==> src/rtl/regfile_pkg.sv <==
// regfile_pkg: shared defaults and types for the multi-port register file.
//   XLEN_DEFAULT  - default data width
//   NREGS_DEFAULT - default architectural register count
//   AW_DEFAULT    - address width for the default register count
//   reg_addr_t    - register index at the default configuration
//   xlen_t        - data word at the default configuration
package regfile_pkg;

  localparam int XLEN_DEFAULT  = 32;
  localparam int NREGS_DEFAULT = 32;
  localparam int AW_DEFAULT    = $clog2(NREGS_DEFAULT);

  typedef logic [AW_DEFAULT-1:0]   reg_addr_t;
  typedef logic [XLEN_DEFAULT-1:0] xlen_t;

endpackage

==> src/rtl/regfile_mp_scoreboard.sv <==
// reg_scoreboard: one busy bit per architectural register.
//   clk, rst_n - clock, synchronous active-low reset (clears every busy bit)
//   wr_en      - NWR write enables; an enabled write to a nonzero register
//                clears that register's busy bit at the next edge
//   wr_addr    - NWR write addresses
//   rsv_en     - issue reserves rsv_addr (sets its busy bit at the next edge)
//   rsv_addr   - register to mark busy
//   busy_vec   - registered scoreboard, bit 0 tied low
module reg_scoreboard
  import regfile_pkg::*;
#(
  parameter  int NREGS = NREGS_DEFAULT,
  parameter  int NWR   = 2,
  localparam int AW    = $clog2(NREGS)
) (
  input  logic                    clk,
  input  logic                    rst_n,
  input  logic [NWR-1:0]          wr_en,
  input  logic [NWR-1:0][AW-1:0]  wr_addr,
  input  logic                    rsv_en,
  input  logic [AW-1:0]           rsv_addr,
  output logic [NREGS-1:0]        busy_vec
);

  logic [NREGS-1:0] busy_q;
  logic [NREGS-1:0] busy_d;

  always_comb begin
    busy_d = busy_q;
    // Clears first, so a same-cycle reservation (a newer producer) overrides.
    for (int i = 0; i < NWR; i++) begin
      if (wr_en[i] && (wr_addr[i] != '0)) begin
        busy_d[wr_addr[i]] = 1'b0;
      end
    end
    if (rsv_en && (rsv_addr != '0)) begin
      busy_d[rsv_addr] = 1'b1;
    end
    busy_d[0] = 1'b0;
  end

  always_ff @(posedge clk) begin
    if (!rst_n) begin
      busy_q <= '0;
    end else begin
      busy_q <= busy_d;
    end
  end

  assign busy_vec = busy_q;

endmodule

==> src/rtl/regfile_mp.sv <==
// regfile_mp: multi-port integer register file with busy-bit scoreboard.
//   clk, rst_n - clock, synchronous active-low reset (clears data and busy)
//   rd_addr    - NRD read addresses
//   rd_data    - NRD combinational read data (x0 reads as zero)
//   rd_busy    - NRD pending-write flags for the addressed registers
//   wr_en      - NWR write enables (higher port index = younger, wins)
//   wr_addr    - NWR write addresses (writes to x0 dropped)
//   wr_data    - NWR write data
//   rsv_en     - reserve rsv_addr as the destination of an issued op
//   rsv_addr   - register to mark busy
//   busy_vec   - full registered scoreboard, bit 0 always zero
// With BYPASS=1 a read that matches a same-cycle write returns that write's
// data and reports not-busy; with BYPASS=0 the stored state is returned.
module regfile_mp
  import regfile_pkg::*;
#(
  parameter  int XLEN   = XLEN_DEFAULT,
  parameter  int NREGS  = NREGS_DEFAULT,
  parameter  int NRD    = 2,
  parameter  int NWR    = 2,
  parameter  bit BYPASS = 1'b1,
  localparam int AW     = $clog2(NREGS)
) (
  input  logic                     clk,
  input  logic                     rst_n,
  input  logic [NRD-1:0][AW-1:0]   rd_addr,
  output logic [NRD-1:0][XLEN-1:0] rd_data,
  output logic [NRD-1:0]           rd_busy,
  input  logic [NWR-1:0]           wr_en,
  input  logic [NWR-1:0][AW-1:0]   wr_addr,
  input  logic [NWR-1:0][XLEN-1:0] wr_data,
  input  logic                     rsv_en,
  input  logic [AW-1:0]            rsv_addr,
  output logic [NREGS-1:0]         busy_vec
);

  logic [XLEN-1:0] regs_q [NREGS];
  logic [XLEN-1:0] regs_d [NREGS];

  reg_scoreboard #(
    .NREGS (NREGS),
    .NWR   (NWR)
  ) u_scoreboard (
    .clk      (clk),
    .rst_n    (rst_n),
    .wr_en    (wr_en),
    .wr_addr  (wr_addr),
    .rsv_en   (rsv_en),
    .rsv_addr (rsv_addr),
    .busy_vec (busy_vec)
  );

  // Ports applied in ascending order: the last matching port (youngest) wins.
  always_comb begin
    for (int r = 0; r < NREGS; r++) begin
      regs_d[r] = regs_q[r];
    end
    for (int i = 0; i < NWR; i++) begin
      if (wr_en[i] && (wr_addr[i] != '0)) begin
        regs_d[wr_addr[i]] = wr_data[i];
      end
    end
  end

  always_ff @(posedge clk) begin
    if (!rst_n) begin
      for (int r = 0; r < NREGS; r++) begin
        regs_q[r] <= '0;
      end
    end else begin
      for (int r = 0; r < NREGS; r++) begin
        regs_q[r] <= regs_d[r];
      end
    end
  end

  always_comb begin
    for (int j = 0; j < NRD; j++) begin
      rd_data[j] = regs_q[rd_addr[j]];
      rd_busy[j] = busy_vec[rd_addr[j]];
      if (BYPASS) begin
        // Ascending scan so the youngest matching write is the one seen.
        for (int i = 0; i < NWR; i++) begin
          if (wr_en[i] && (wr_addr[i] == rd_addr[j])) begin
            rd_data[j] = wr_data[i];
            rd_busy[j] = 1'b0;
          end
        end
      end
      if (rd_addr[j] == '0) begin
        rd_data[j] = '0;
        rd_busy[j] = 1'b0;
      end
    end
  end

endmodule
==> config.mk <==
export PLATFORM = ihp-sg13g2
export DESIGN_NAME = regfile_mp
export DESIGN_NICKNAME = d
export VERILOG_FILES = /design/src/rtl/regfile_pkg.sv /design/src/rtl/regfile_mp_scoreboard.sv /design/src/rtl/regfile_mp.sv
export SDC_FILE = /design/constraint.sdc
export NUM_CORES = 2
export LEC_CHECK = 0
export BUFFER_PORTS_ARGS = -buffer_cell sg13g2_buf_2
export CORE_UTILIZATION = 40
export DETAILED_ROUTE_END_ITERATION = 6
export GPL_TIMING_DRIVEN = 1
export PLACE_DENSITY = 0.55
export SYNTH_ARGS = -nofsm -noshare
export SYNTH_HDL_FRONTEND = slang
export SYNTH_SLANG_ARGS = --single-unit
==> constraint.sdc <==
create_clock -name clk -period 1.25 [get_ports clk]
set_input_delay 0.0625 -clock clk [delete_from_list [all_inputs] [get_ports clk]]
set_output_delay 0.0625 -clock clk [all_outputs]
set_load 0.02 [all_outputs]
==> ihp-sg13g2_excerpts/config.mk <==
# From ihp-sg13g2/config.mk (excerpt)
# The design's config.mk overrides what is set with ?=.
export DONT_USE_CELLS += \
sg13g2_lgcp_1 \
sg13g2_sighold \
sg13g2_slgcp_1 \
sg13g2_dfrbp_2
export CORE_MARGIN ?= 17.5
export PLACE_DENSITY ?= 0.65
export MIN_ROUTING_LAYER    ?= Metal2
export MAX_ROUTING_LAYER    ?= Metal5
==> ihp-sg13g2_excerpts/tech.lef <==
# From ihp-sg13g2/lef/sg13g2_tech.lef (excerpt)
LAYER Metal1
  TYPE ROUTING ;
  DIRECTION HORIZONTAL ;
  PITCH 0.42 ;
  WIDTH 0.16 ;
END Metal1
LAYER Metal2
  TYPE ROUTING ;
  DIRECTION VERTICAL ;
  PITCH 0.48 ;
  WIDTH 0.20 ;
END Metal2
LAYER Metal3
  TYPE ROUTING ;
  DIRECTION HORIZONTAL ;
  PITCH 0.42 ;
  WIDTH 0.20 ;
END Metal3
LAYER Metal4
  TYPE ROUTING ;
  DIRECTION VERTICAL ;
  PITCH 0.48 ;
  WIDTH 0.20 ;
END Metal4
LAYER Metal5
  TYPE ROUTING ;
  DIRECTION HORIZONTAL ;
  PITCH 0.42 ;
  WIDTH 0.20 ;
END Metal5
# From ihp-sg13g2/lef/sg13g2_stdcell.lef (excerpt)
SITE CoreSite
  CLASS CORE ;
  SIZE 0.48 BY 3.78 ;
END CoreSite
==> ihp-sg13g2_excerpts/setRC.tcl <==
# From ihp-sg13g2/setRC.tcl (excerpt)
# Resistance in kohm and capacitance in pF, per um of wire. Final timing uses extracted values instead.
set_layer_rc -layer Metal2 -resistance 2.53519E-03 -capacitance 1.69121E-04
set_layer_rc -layer Metal3 -resistance 1.54329E-03 -capacitance 1.82832E-04
set_layer_rc -layer Metal4 -resistance 6.31424E-04 -capacitance 1.66454E-04
set_layer_rc -layer Metal5 -resistance 6.84051E-04 -capacitance 8.57431E-05
set_wire_rc -signal -resistance 2.07259E-03 -capacitance 1.73072E-04
set_wire_rc -clock -resistance 2.48603E-03 -capacitance 1.44812E-04
==> ihp-sg13g2_excerpts/cells.lib <==
/* Parts of the Liberty data used for synthesis and timing (excerpt, values as in the source).
   Cells: for some kinds of gate, the type with the most instances after synthesis. Some cells of
   the worst setup path after synthesis are included. Some of that path's arcs have their delay
   table, in full. Further tables are examples, with their first few index points only. Other cells,
   attributes and tables are omitted. */
/* ihp-sg13g2/lib/sg13g2_stdcell_typ_1p20V_25C.lib */
library (sg13g2_stdcell_typ_1p20V_25C) {
  delay_model : table_lookup;
  capacitive_load_unit (1,pf);
  leakage_power_unit : "1pW";
  time_unit : "1ns";
  voltage_unit : "1V";
  input_threshold_pct_fall : 50;
  input_threshold_pct_rise : 50;
  nom_temperature : 25;
  nom_voltage : 1.2;
  output_threshold_pct_fall : 50;
  output_threshold_pct_rise : 50;
  slew_lower_threshold_pct_fall : 20;
  slew_lower_threshold_pct_rise : 20;
  slew_upper_threshold_pct_fall : 80;
  slew_upper_threshold_pct_rise : 80;
  operating_conditions (sg13g2_stdcell_typ_1p20V_25C) {
    process : 1;
    temperature : 25;
    voltage : 1.2;
  }
  lu_table_template (TIMING_DELAY_7x7ds1) {
    variable_1 : input_net_transition;
    variable_2 : total_output_net_capacitance;
  }
  power_lut_template (passive_POWER_7x1ds1) {
    variable_1 : input_transition_time;
  }
  cell (sg13g2_a21oi_1) {
    area : 9.072;
    cell_leakage_power : 114.477;
    pin (Y) {
      direction : "output";
      function : "!((A1*A2)+B1)";
      max_capacitance : 0.3;
    }
    pin (A1) {
      direction : "input";
      capacitance : 0.00301392;
    }
    pin (A2) {
      direction : "input";
      capacitance : 0.00304949;
    }
    pin (B1) {
      direction : "input";
      capacitance : 0.00287829;
    }
  }
  cell (sg13g2_and2_1) {
    area : 9.072;
    cell_leakage_power : 137.61;
    pin (X) {
      direction : "output";
      function : "(A*B)";
      max_capacitance : 0.3;
    }
    pin (A) {
      direction : "input";
      capacitance : 0.00254256;
    }
    pin (B) {
      direction : "input";
      capacitance : 0.00253612;
    }
  }
  cell (sg13g2_buf_8) {
    area : 23.5872;
    pin (X) {
      direction : "output";
      function : "A";
      max_capacitance : 2.4;
      timing () {
        related_pin : "A";
        timing_sense : positive_unate;
        timing_type : combinational;
        cell_rise (TIMING_DELAY_7x7ds1) {
          index_1 ("0.0186, 0.0966, 0.174, 0.3294, 0.6408, 1.263, 2.5074");
          index_2 ("0.001, 0.1872, 0.312, 0.5184, 0.864, 1.44, 2.4");
          values ( \
            "0.0558704, 0.128711, 0.172578, 0.244419, 0.365035, 0.565099, 0.898737", \
            "0.0936785, 0.167695, 0.211413, 0.283443, 0.403843, 0.604508, 0.938082", \
            "0.118276, 0.194256, 0.23788, 0.309986, 0.430223, 0.630608, 0.964049", \
            "0.153844, 0.234287, 0.277558, 0.348997, 0.468887, 0.668695, 1.00243", \
            "0.202884, 0.292883, 0.335451, 0.406911, 0.526009, 0.725633, 1.05896", \
            "0.269509, 0.377137, 0.419155, 0.489546, 0.608051, 0.806617, 1.13888", \
            "0.359444, 0.487487, 0.536873, 0.606497, 0.725066, 0.923544, 1.25452" \
          );
        }
      }
    }
    pin (A) {
      direction : "input";
      capacitance : 0.00856578;
    }
  }
  cell (sg13g2_dfrbpq_1) {
    area : 48.9888;
    cell_leakage_power : 510.516;
    pin (Q) {
      direction : "output";
      function : "IQ";
      max_capacitance : 0.3;
    }
    pin (CLK) {
      direction : "input";
      capacitance : 0.00276968;
      internal_power () {
        rise_power (passive_POWER_7x1ds1) {
          index_1 ("0.0186, 0.0966");
          values ( \
            "0.0110468, 0.0106605" \
          );
        }
      }
    }
    pin (D) {
      direction : "input";
      capacitance : 0.00141962;
    }
    pin (RESET_B) {
      direction : "input";
      capacitance : 0.00508666;
    }
    ff (IQ,IQN) {
      clear : "RESET_B'";
      clocked_on : "CLK";
      next_state : "D";
    }
  }
  cell (sg13g2_nand2_1) {
    area : 7.2576;
    cell_leakage_power : 81.2456;
    pin (Y) {
      direction : "output";
      function : "!(A*B)";
      max_capacitance : 0.3;
    }
    pin (A) {
      direction : "input";
      capacitance : 0.00288593;
    }
    pin (B) {
      direction : "input";
      capacitance : 0.00297812;
    }
  }
  cell (sg13g2_nor3_1) {
    area : 9.072;
    pin (Y) {
      direction : "output";
      function : "!(A+B+C)";
      max_capacitance : 0.3;
      timing () {
        related_pin : "C";
        timing_sense : negative_unate;
        timing_type : combinational;
        cell_fall (TIMING_DELAY_7x7ds1) {
          index_1 ("0.0186, 0.0966, 0.174, 0.3294, 0.6408, 1.263, 2.5074");
          index_2 ("0.001, 0.0234, 0.039, 0.0648, 0.108, 0.18, 0.3");
          values ( \
            "0.0238641, 0.073307, 0.106512, 0.161756, 0.253213, 0.406276, 0.661392", \
            "0.0474234, 0.119443, 0.155677, 0.211543, 0.303687, 0.456569, 0.71159", \
            "0.0598103, 0.153787, 0.196343, 0.257812, 0.352501, 0.50582, 0.760773", \
            "0.0751983, 0.2049, 0.259877, 0.334762, 0.441658, 0.601925, 0.857949", \
            "0.0941247, 0.279164, 0.354322, 0.453758, 0.587643, 0.774778, 1.05012", \
            "0.113784, 0.379457, 0.488376, 0.625412, 0.808695, 1.04882, 1.38001", \
            "0.127289, 0.50184, 0.662337, 0.86494, 1.12072, 1.45502, 1.88945" \
          );
        }
      }
    }
    pin (A) {
      direction : "input";
      capacitance : 0.00301098;
    }
    pin (B) {
      direction : "input";
      capacitance : 0.00302226;
    }
    pin (C) {
      direction : "input";
      capacitance : 0.00289876;
    }
  }
  cell (sg13g2_o21ai_1) {
    area : 9.072;
    cell_leakage_power : 126.64;
    pin (Y) {
      direction : "output";
      function : "!((A1+A2)*B1)";
      max_capacitance : 0.3;
    }
    pin (A1) {
      direction : "input";
      capacitance : 0.00337155;
    }
    pin (A2) {
      direction : "input";
      capacitance : 0.0033406;
    }
    pin (B1) {
      direction : "input";
      capacitance : 0.00320963;
    }
  }
}
=== After elaboration in Yosys (flattened, before gate mapping) ===
Memory sizes are Yosys's and may differ from the RTL's.
Index checks and enable logic that the tools add are counted.

* Memories kept: 1
* Flip-flop bits (word level): 32
* Bits in writable memories: 1,024
* Word-level logic and storage cells: 142

* Muxes and demuxes: 67
* Reduce and logical (&&, ||, !) cells: 17
* Eq/ne operators: 4
* Magnitude comparators: 12
* Bitwise gates (word level): 39

{| class="wikitable"
|+ Memories
! memory !! words !! width !! read ports !! clocked after Yosys merged registers in !! write ports !! line !! source
|-
| regs_q || 32 || 32 || 34 || 0 || 32 || regfile_mp.sv:37 || <nowiki>logic [XLEN-1:0] regs_q [NREGS];</nowiki>
|}

{| class="wikitable"
|+ Operators by type and width
! operator !! count
|-
| $bwmux W1024 || 2
|-
| $mux W1024 || 2
|-
| $mux W32 || 43
|-
| $demux W32 S5 || 2
|-
| $and A32 B32 Y32 || 2
|-
| $not A32 Y32 || 2
|-
| $or A1 B1 Y1 || 32
|-
| $or A32 B32 Y32 || 1
|-
| $lt A5 B6 Y1 const B || 5
|-
| $eq A5 B5 Y1 || 4
|-
| $demux W1 S5 || 3
|-
| $ge A5 B1 Y1 const B || 3
|-
| $reduce_bool A5 Y1 || 3
|-
| $mux W1 || 13
|-
| $ge A6 B6 Y1 const B || 2
|-
| $logic_and A1 B1 Y1 || 12
|-
| $lt A6 B1 Y1 const B || 2
|-
| $not A5 Y6 || 2
|-
| $bmux W1 S5 || 2
|-
| $logic_not A5 Y1 || 2
|}

=== Depth between registers and ports, before layout ===
* Depth after elaboration: 11
* Gate-level depth with buffers: 11

=== Cells and area by module ===
Synthesis repeated with hierarchy kept, for this count alone.

* Cell total of the unflattened synthesis: 8,894
* Area total of the unflattened synthesis: 139,810.8 µm²

{| class="wikitable"
|+ Modules (own cells, without submodules)
! module !! seq. area each (µm²) !! cells an instance !! area an instance (µm²) !! instances
|-
| regfile_mp || 48,596.9 || 8,665 || 136,410.7 || 1
|-
| reg_scoreboard || 1,518.7 || 229 || 3,400.1 || 1
|}

=== Least setup slack after synthesis ===
No wires, ideal clock.

* Path type: input port to output port
* Start point: in rd_addr[0] (netlist name)
* End point: out rd_data[31] (netlist name)
* Slack: 45 ps
* Buffers on the path: 4
* Required time: 1,188 ps
* Arrival: 1,142 ps
* Cell stages on the path: 8
* Cells stage by stage: buf_8 buf_8 buf_8 buf_4 mux4_1 mux4_1 nor3_1 nor4_1

{| class="wikitable"
|+ RTL lines
! what !! line !! source
|-
| from (decl) || regfile_mp.sv:26 || <nowiki>input logic [NRD-1:0][AW-1:0] rd_addr,</nowiki>
|-
| to (decl) || regfile_mp.sv:27 || <nowiki>output logic [NRD-1:0][XLEN-1:0] rd_data,</nowiki>
|}

=== The excerpt's cells in the synthesized netlist ===
{| class="wikitable"
|+ Instances and area
! cell !! count !! total area (µm²)
|-
| a21oi_1 || 1,060 || 9,616.3
|-
| dfrbpq_1 || 1,023 || 50,115.5
|-
| and2_1 || 928 || 8,418.8
|-
| nand2_1 || 830 || 6,023.8
|-
| o21ai_1 || 762 || 6,912.9
|-
| buf_8 || 260 || 6,132.7
|-
| nor3_1 || 91 || 825.6
|-
| types not in the excerpt (35) || 3,799 || 52,382.3
|-
| total || 8,753 || 140,427.9
|}

=== Worst setup path after synthesis, arc by arc ===
No wires, ideal clock.

* Path type: input port to output port
* Arrival at the input port: 0.0625 ns

{| class="wikitable"
|+ Arc by arc
! cell !! pins !! edge in and out !! slew at the input (ns) !! fanout !! output load (pF) !! arc delay (ns) !! arrival at the output (ns)
|-
| buf_8 || A->X || rise->rise || 0.0000 || 8 || 0.0514 || 0.0665 || 0.1290
|-
| buf_8 || A->X || rise->rise || 0.0380 || 7 || 0.0525 || 0.0855 || 0.2145
|-
| buf_8 || A->X || rise->rise || 0.0400 || 10 || 0.0854 || 0.0994 || 0.3139
|-
| buf_4 || A->X || rise->rise || 0.0558 || 10 || 0.0936 || 0.1669 || 0.4808
|-
| mux4_1 || S0->X || rise->rise || 0.1072 || 1 || 0.0028 || 0.1692 || 0.6500
|-
| mux4_1 || A0->X || rise->rise || 0.0353 || 1 || 0.0030 || 0.1516 || 0.8016
|-
| nor3_1 || C->Y || rise->fall || 0.0353 || 1 || 0.0027 || 0.0331 || 0.8347
|-
| nor4_1 || D->Y || fall->rise || 0.0417 || 1 || 0.0200 || 0.3073 || 1.1420
|}

* Arrival: 1.1420 ns
* Required time: 1.1875 ns
* Slack: 0.0455 ns

==> flow_metrics.tcl <==
set metrics [dict create \
    critical_path_buf_inv_count 6 \
    placed_cell_area_mm2 0.172 \
    final_cell_mix "buf_1, a21oi_1, tiehi" \
    clock_sinks 1023 \
    setup_ws_ns -1.15 \
    gp_congestion 0.590 \
    r2r_slack_ns -1.11 \
    antenna_left 0 \
    via_per_inst 6.78 \
    drc 0 \
    grt_pass1_wl_um 723000 \
    drt_iter0_markers 8262 \
    dp_hpwl_um 433000 \
    slowest_stage "a221oi_1" \
    yosysTopAreaCell "dfrbpq_1" \
    path_common_cell "buf_8" \
    fmax_ghz 0.416 \
    dieWidth_um 628 \
    slowest_delay_ns 0.69 \
    coreArea_mm2 0.349 \
    drive_gt1_frac 0.183 \
    synth_cells 8753 \
    clk_pin_slew_worst_paths_ns 0.02 \
    overflow 0 \
    syn_to_final_growth_pct 31.5 \
    min_period_ns 2.40 \
    yosysSeqAreaShare 0.357 \
    cts_inserted_buffers 177 \
    crit_arrival_ns 2.34 \
    final.period_utilization 1.92 \
    ys.warnings.count 1 \
    min_path_type "in -> reg" \
    cts_tree "built" \
    cap_violations 0 \
    root_buffer "buf_16" \
    cellLeakagePower_nw 11800 \
    synth_area_leaders "dfrbpq_1, mux4_1, a21oi_1" \
    hold_viol 0 \
    fanout_violations 1 \
    final_common_cell "buf_1" \
    outcome "complete, but fails checks" \
    cp.required_ns 1.19 \
    ys.flop_type "dfrbpq_1" \
    p_per_area_mw_per_mm2 481 \
    tightest_slew_ns 0.866 \
    layout.cells.non_filler 11914 \
    crit_path_start_kind "input port" \
    violations "fanout limit, setup timing" \
    critical_path.max_fanout 6 \
    yosysTopAreaCellShare 0.357 \
    port_buffers 190 \
    cp-end-kind "output pin" \
    crit_type "in -> out" \
    ys_types 42 \
    syn_area_mm2 0.140 \
    htree_levels 5 \
    clockBufferDepth 4 \
    ir_worst_vdd_mv 16.9 \
    n_tap_cell 0 \
    dp_cells 11545 \
    fillers 19426 \
    grt_pass1_vias 75052 \
    antenna_found_initial 17 \
    io_pins 192 \
    drt_pass1_iterations 5 \
    post_synth.cell_area_avg_um2 16.0 \
    clkLatencyLatePin_ns 0.44 \
    slew_headroom 0.654 \
    ys_ff_latch 1023 \
    grt.total_usage 0.170 \
    grt_max_degree 17 \
    stdcell_area_mm2 0.185 \
    fp.dieArea_mm2 0.394 \
    drv_slew 0 \
    crit_chain "buf_4 > buf_4 > nor2b_2 > buf_8 > buf_1 > a221oi_1 > o21ai_1 > nor4_2 > a221oi_1 > buf_8 > buf_8" \
    via_count 80832 \
    finalSetupViolations 88 \
    critPathTopFamily "compound AO/OA/AOI/OAI gates" \
    fin_nets 12001 \
    dieHeight_um 628 \
    finClkSkew_ns 0 \
    wirelength_um 537000 \
    row_count 156 \
    routedWlPerCell_um 45.1 \
    rsz0062_at_grt "yes" \
    initial_core_util 0.402 \
]
==> cell usage after synthesis (11+ instances only) <==
cell and n:
inv_1 39, nor4_1 55, nor2b_1 749, a21o_1 13
or2_1 19, buf_4 305, buf_1 343, nor3_1 91
mux4_1 401, a221oi_1 122, mux2_1 507, a21oi_1 1060
nor2_1 483, nor2_2 11, and2_1 928, o21ai_1 762
nand4_1 17, buf_8 260, dfrbpq_1 1023, buf_2 217
or3_1 15, a22oi_1 80, nand2_1 830, nand2b_1 183
nand3_1 171
==> worst register-to-register path, delay by kind of cell, from the launching register on <==
| family | cells | stage delay (ns) |
|---|---|---|
| buf+inv | 24 | 1.69 |
| simple gates | 2 | 0.22 |
| flops | 1 | 0.19 |
| compound gates | 2 | 0.15 |
==> per-layer routing <==
layer,track usage,wire length (um),up-vias
Metal4,0.0337,58400,240
Metal3,0.271,236000,5203
Metal1,-,-,36698
Metal2,0.384,239000,38691
Metal5,0.00223,3830,-
==> through the flow <==
step | util | worst slack, ns | total power (W) | setup TNS, ns | hold slack, ns
2_1_floorplan | - | 0.0455 | 0.0515 | 0 | 0.255
3_3_place_gp | 0.492 | -1.14 | 0.0558 | -349.66 | 0.332
3_5_place_dp | 0.492 | -1.16 | 0.0559 | -353.31 | 0.335
4_1_cts | 0.526 | -1.14 | 0.0883 | -41.57 | 0.000236
5_1_grt | 0.529 | -1.23 | 0.0905 | -44.98 | 0.00230
6_report | 0.529 | -1.15 | 0.0888 | -35.23 | 0.103
==> flip-flops by register name, indices dropped and copies added, names as in the netlist <==
signal and count:
regs_q 992, u_scoreboard.busy_vec 31
==> path summary, 6_finish.rpt <==
| kind | from | end | depth (start not counted) |
|---|---|---|---|
| setup / recovery | rd_addr[0] | rd_data[4] | 11 |
| setup reg to reg | regs_q[27][26] | regs_q[27][26] | 28 |
| hold reg to reg | u_scoreboard.busy_vec[31] | u_scoreboard.busy_vec[31] | 2 |
| hold / removal | wr_data[36] | regs_q[31][4] | 4 |
==> power breakdown <==
part	internal (W)	switching (W)
clock network	0.0206	0.0116
logic	0.00537	0.00582
registers	0.0451	0.000269
==> cell type report <==
cell class | count | area, um2 | area share
inverters | 44 | 259 | 0.00141
diodes | 8 | 43.5 | 0.000236
clock inverters | 1 | 5.44 | 0.0000295
tie cells | 1024 | 7430 | 0.0403
repair buffers | 3089 | 42700 | 0.231
clock buffers | 177 | 8030 | 0.0435
flip-flops and latches | 1023 | 50500 | 0.274
multi-input cells | 6548 | 75600 | 0.410
==> timing repair <==
| action | 4_1_cts | 5_1_grt |
|---|---|---|
| hold buffers | 69 | 0 |
| setup endpoints to repair | 67 | 106 |
| hold endpoints to repair | 287 | 0 |
| setup buffers | 133 | 42 |
| gates resized for setup | 430 | 178 |
| pin swaps | 177 | 130 |
==> logic make-up (layout without fill, tap and decap cells) <==
kind of cell / count (synthesis) / in the layout / synth area share
AO/OA/AOI/OAI: 2037 / 2037 / 0.138
XOR/XNOR: 20 / 20 / 0.00207
buffers and inverters: 1180 / 3311 / 0.112
flip-flops: 1023 / 1023 / 0.357
multiplexers: 908 / 908 / 0.174
other: 2 / 1032 / 0.000103
AND/OR/NAND/NOR: 3583 / 3583 / 0.217
Note: power is estimated with default switching activity, not from simulation.
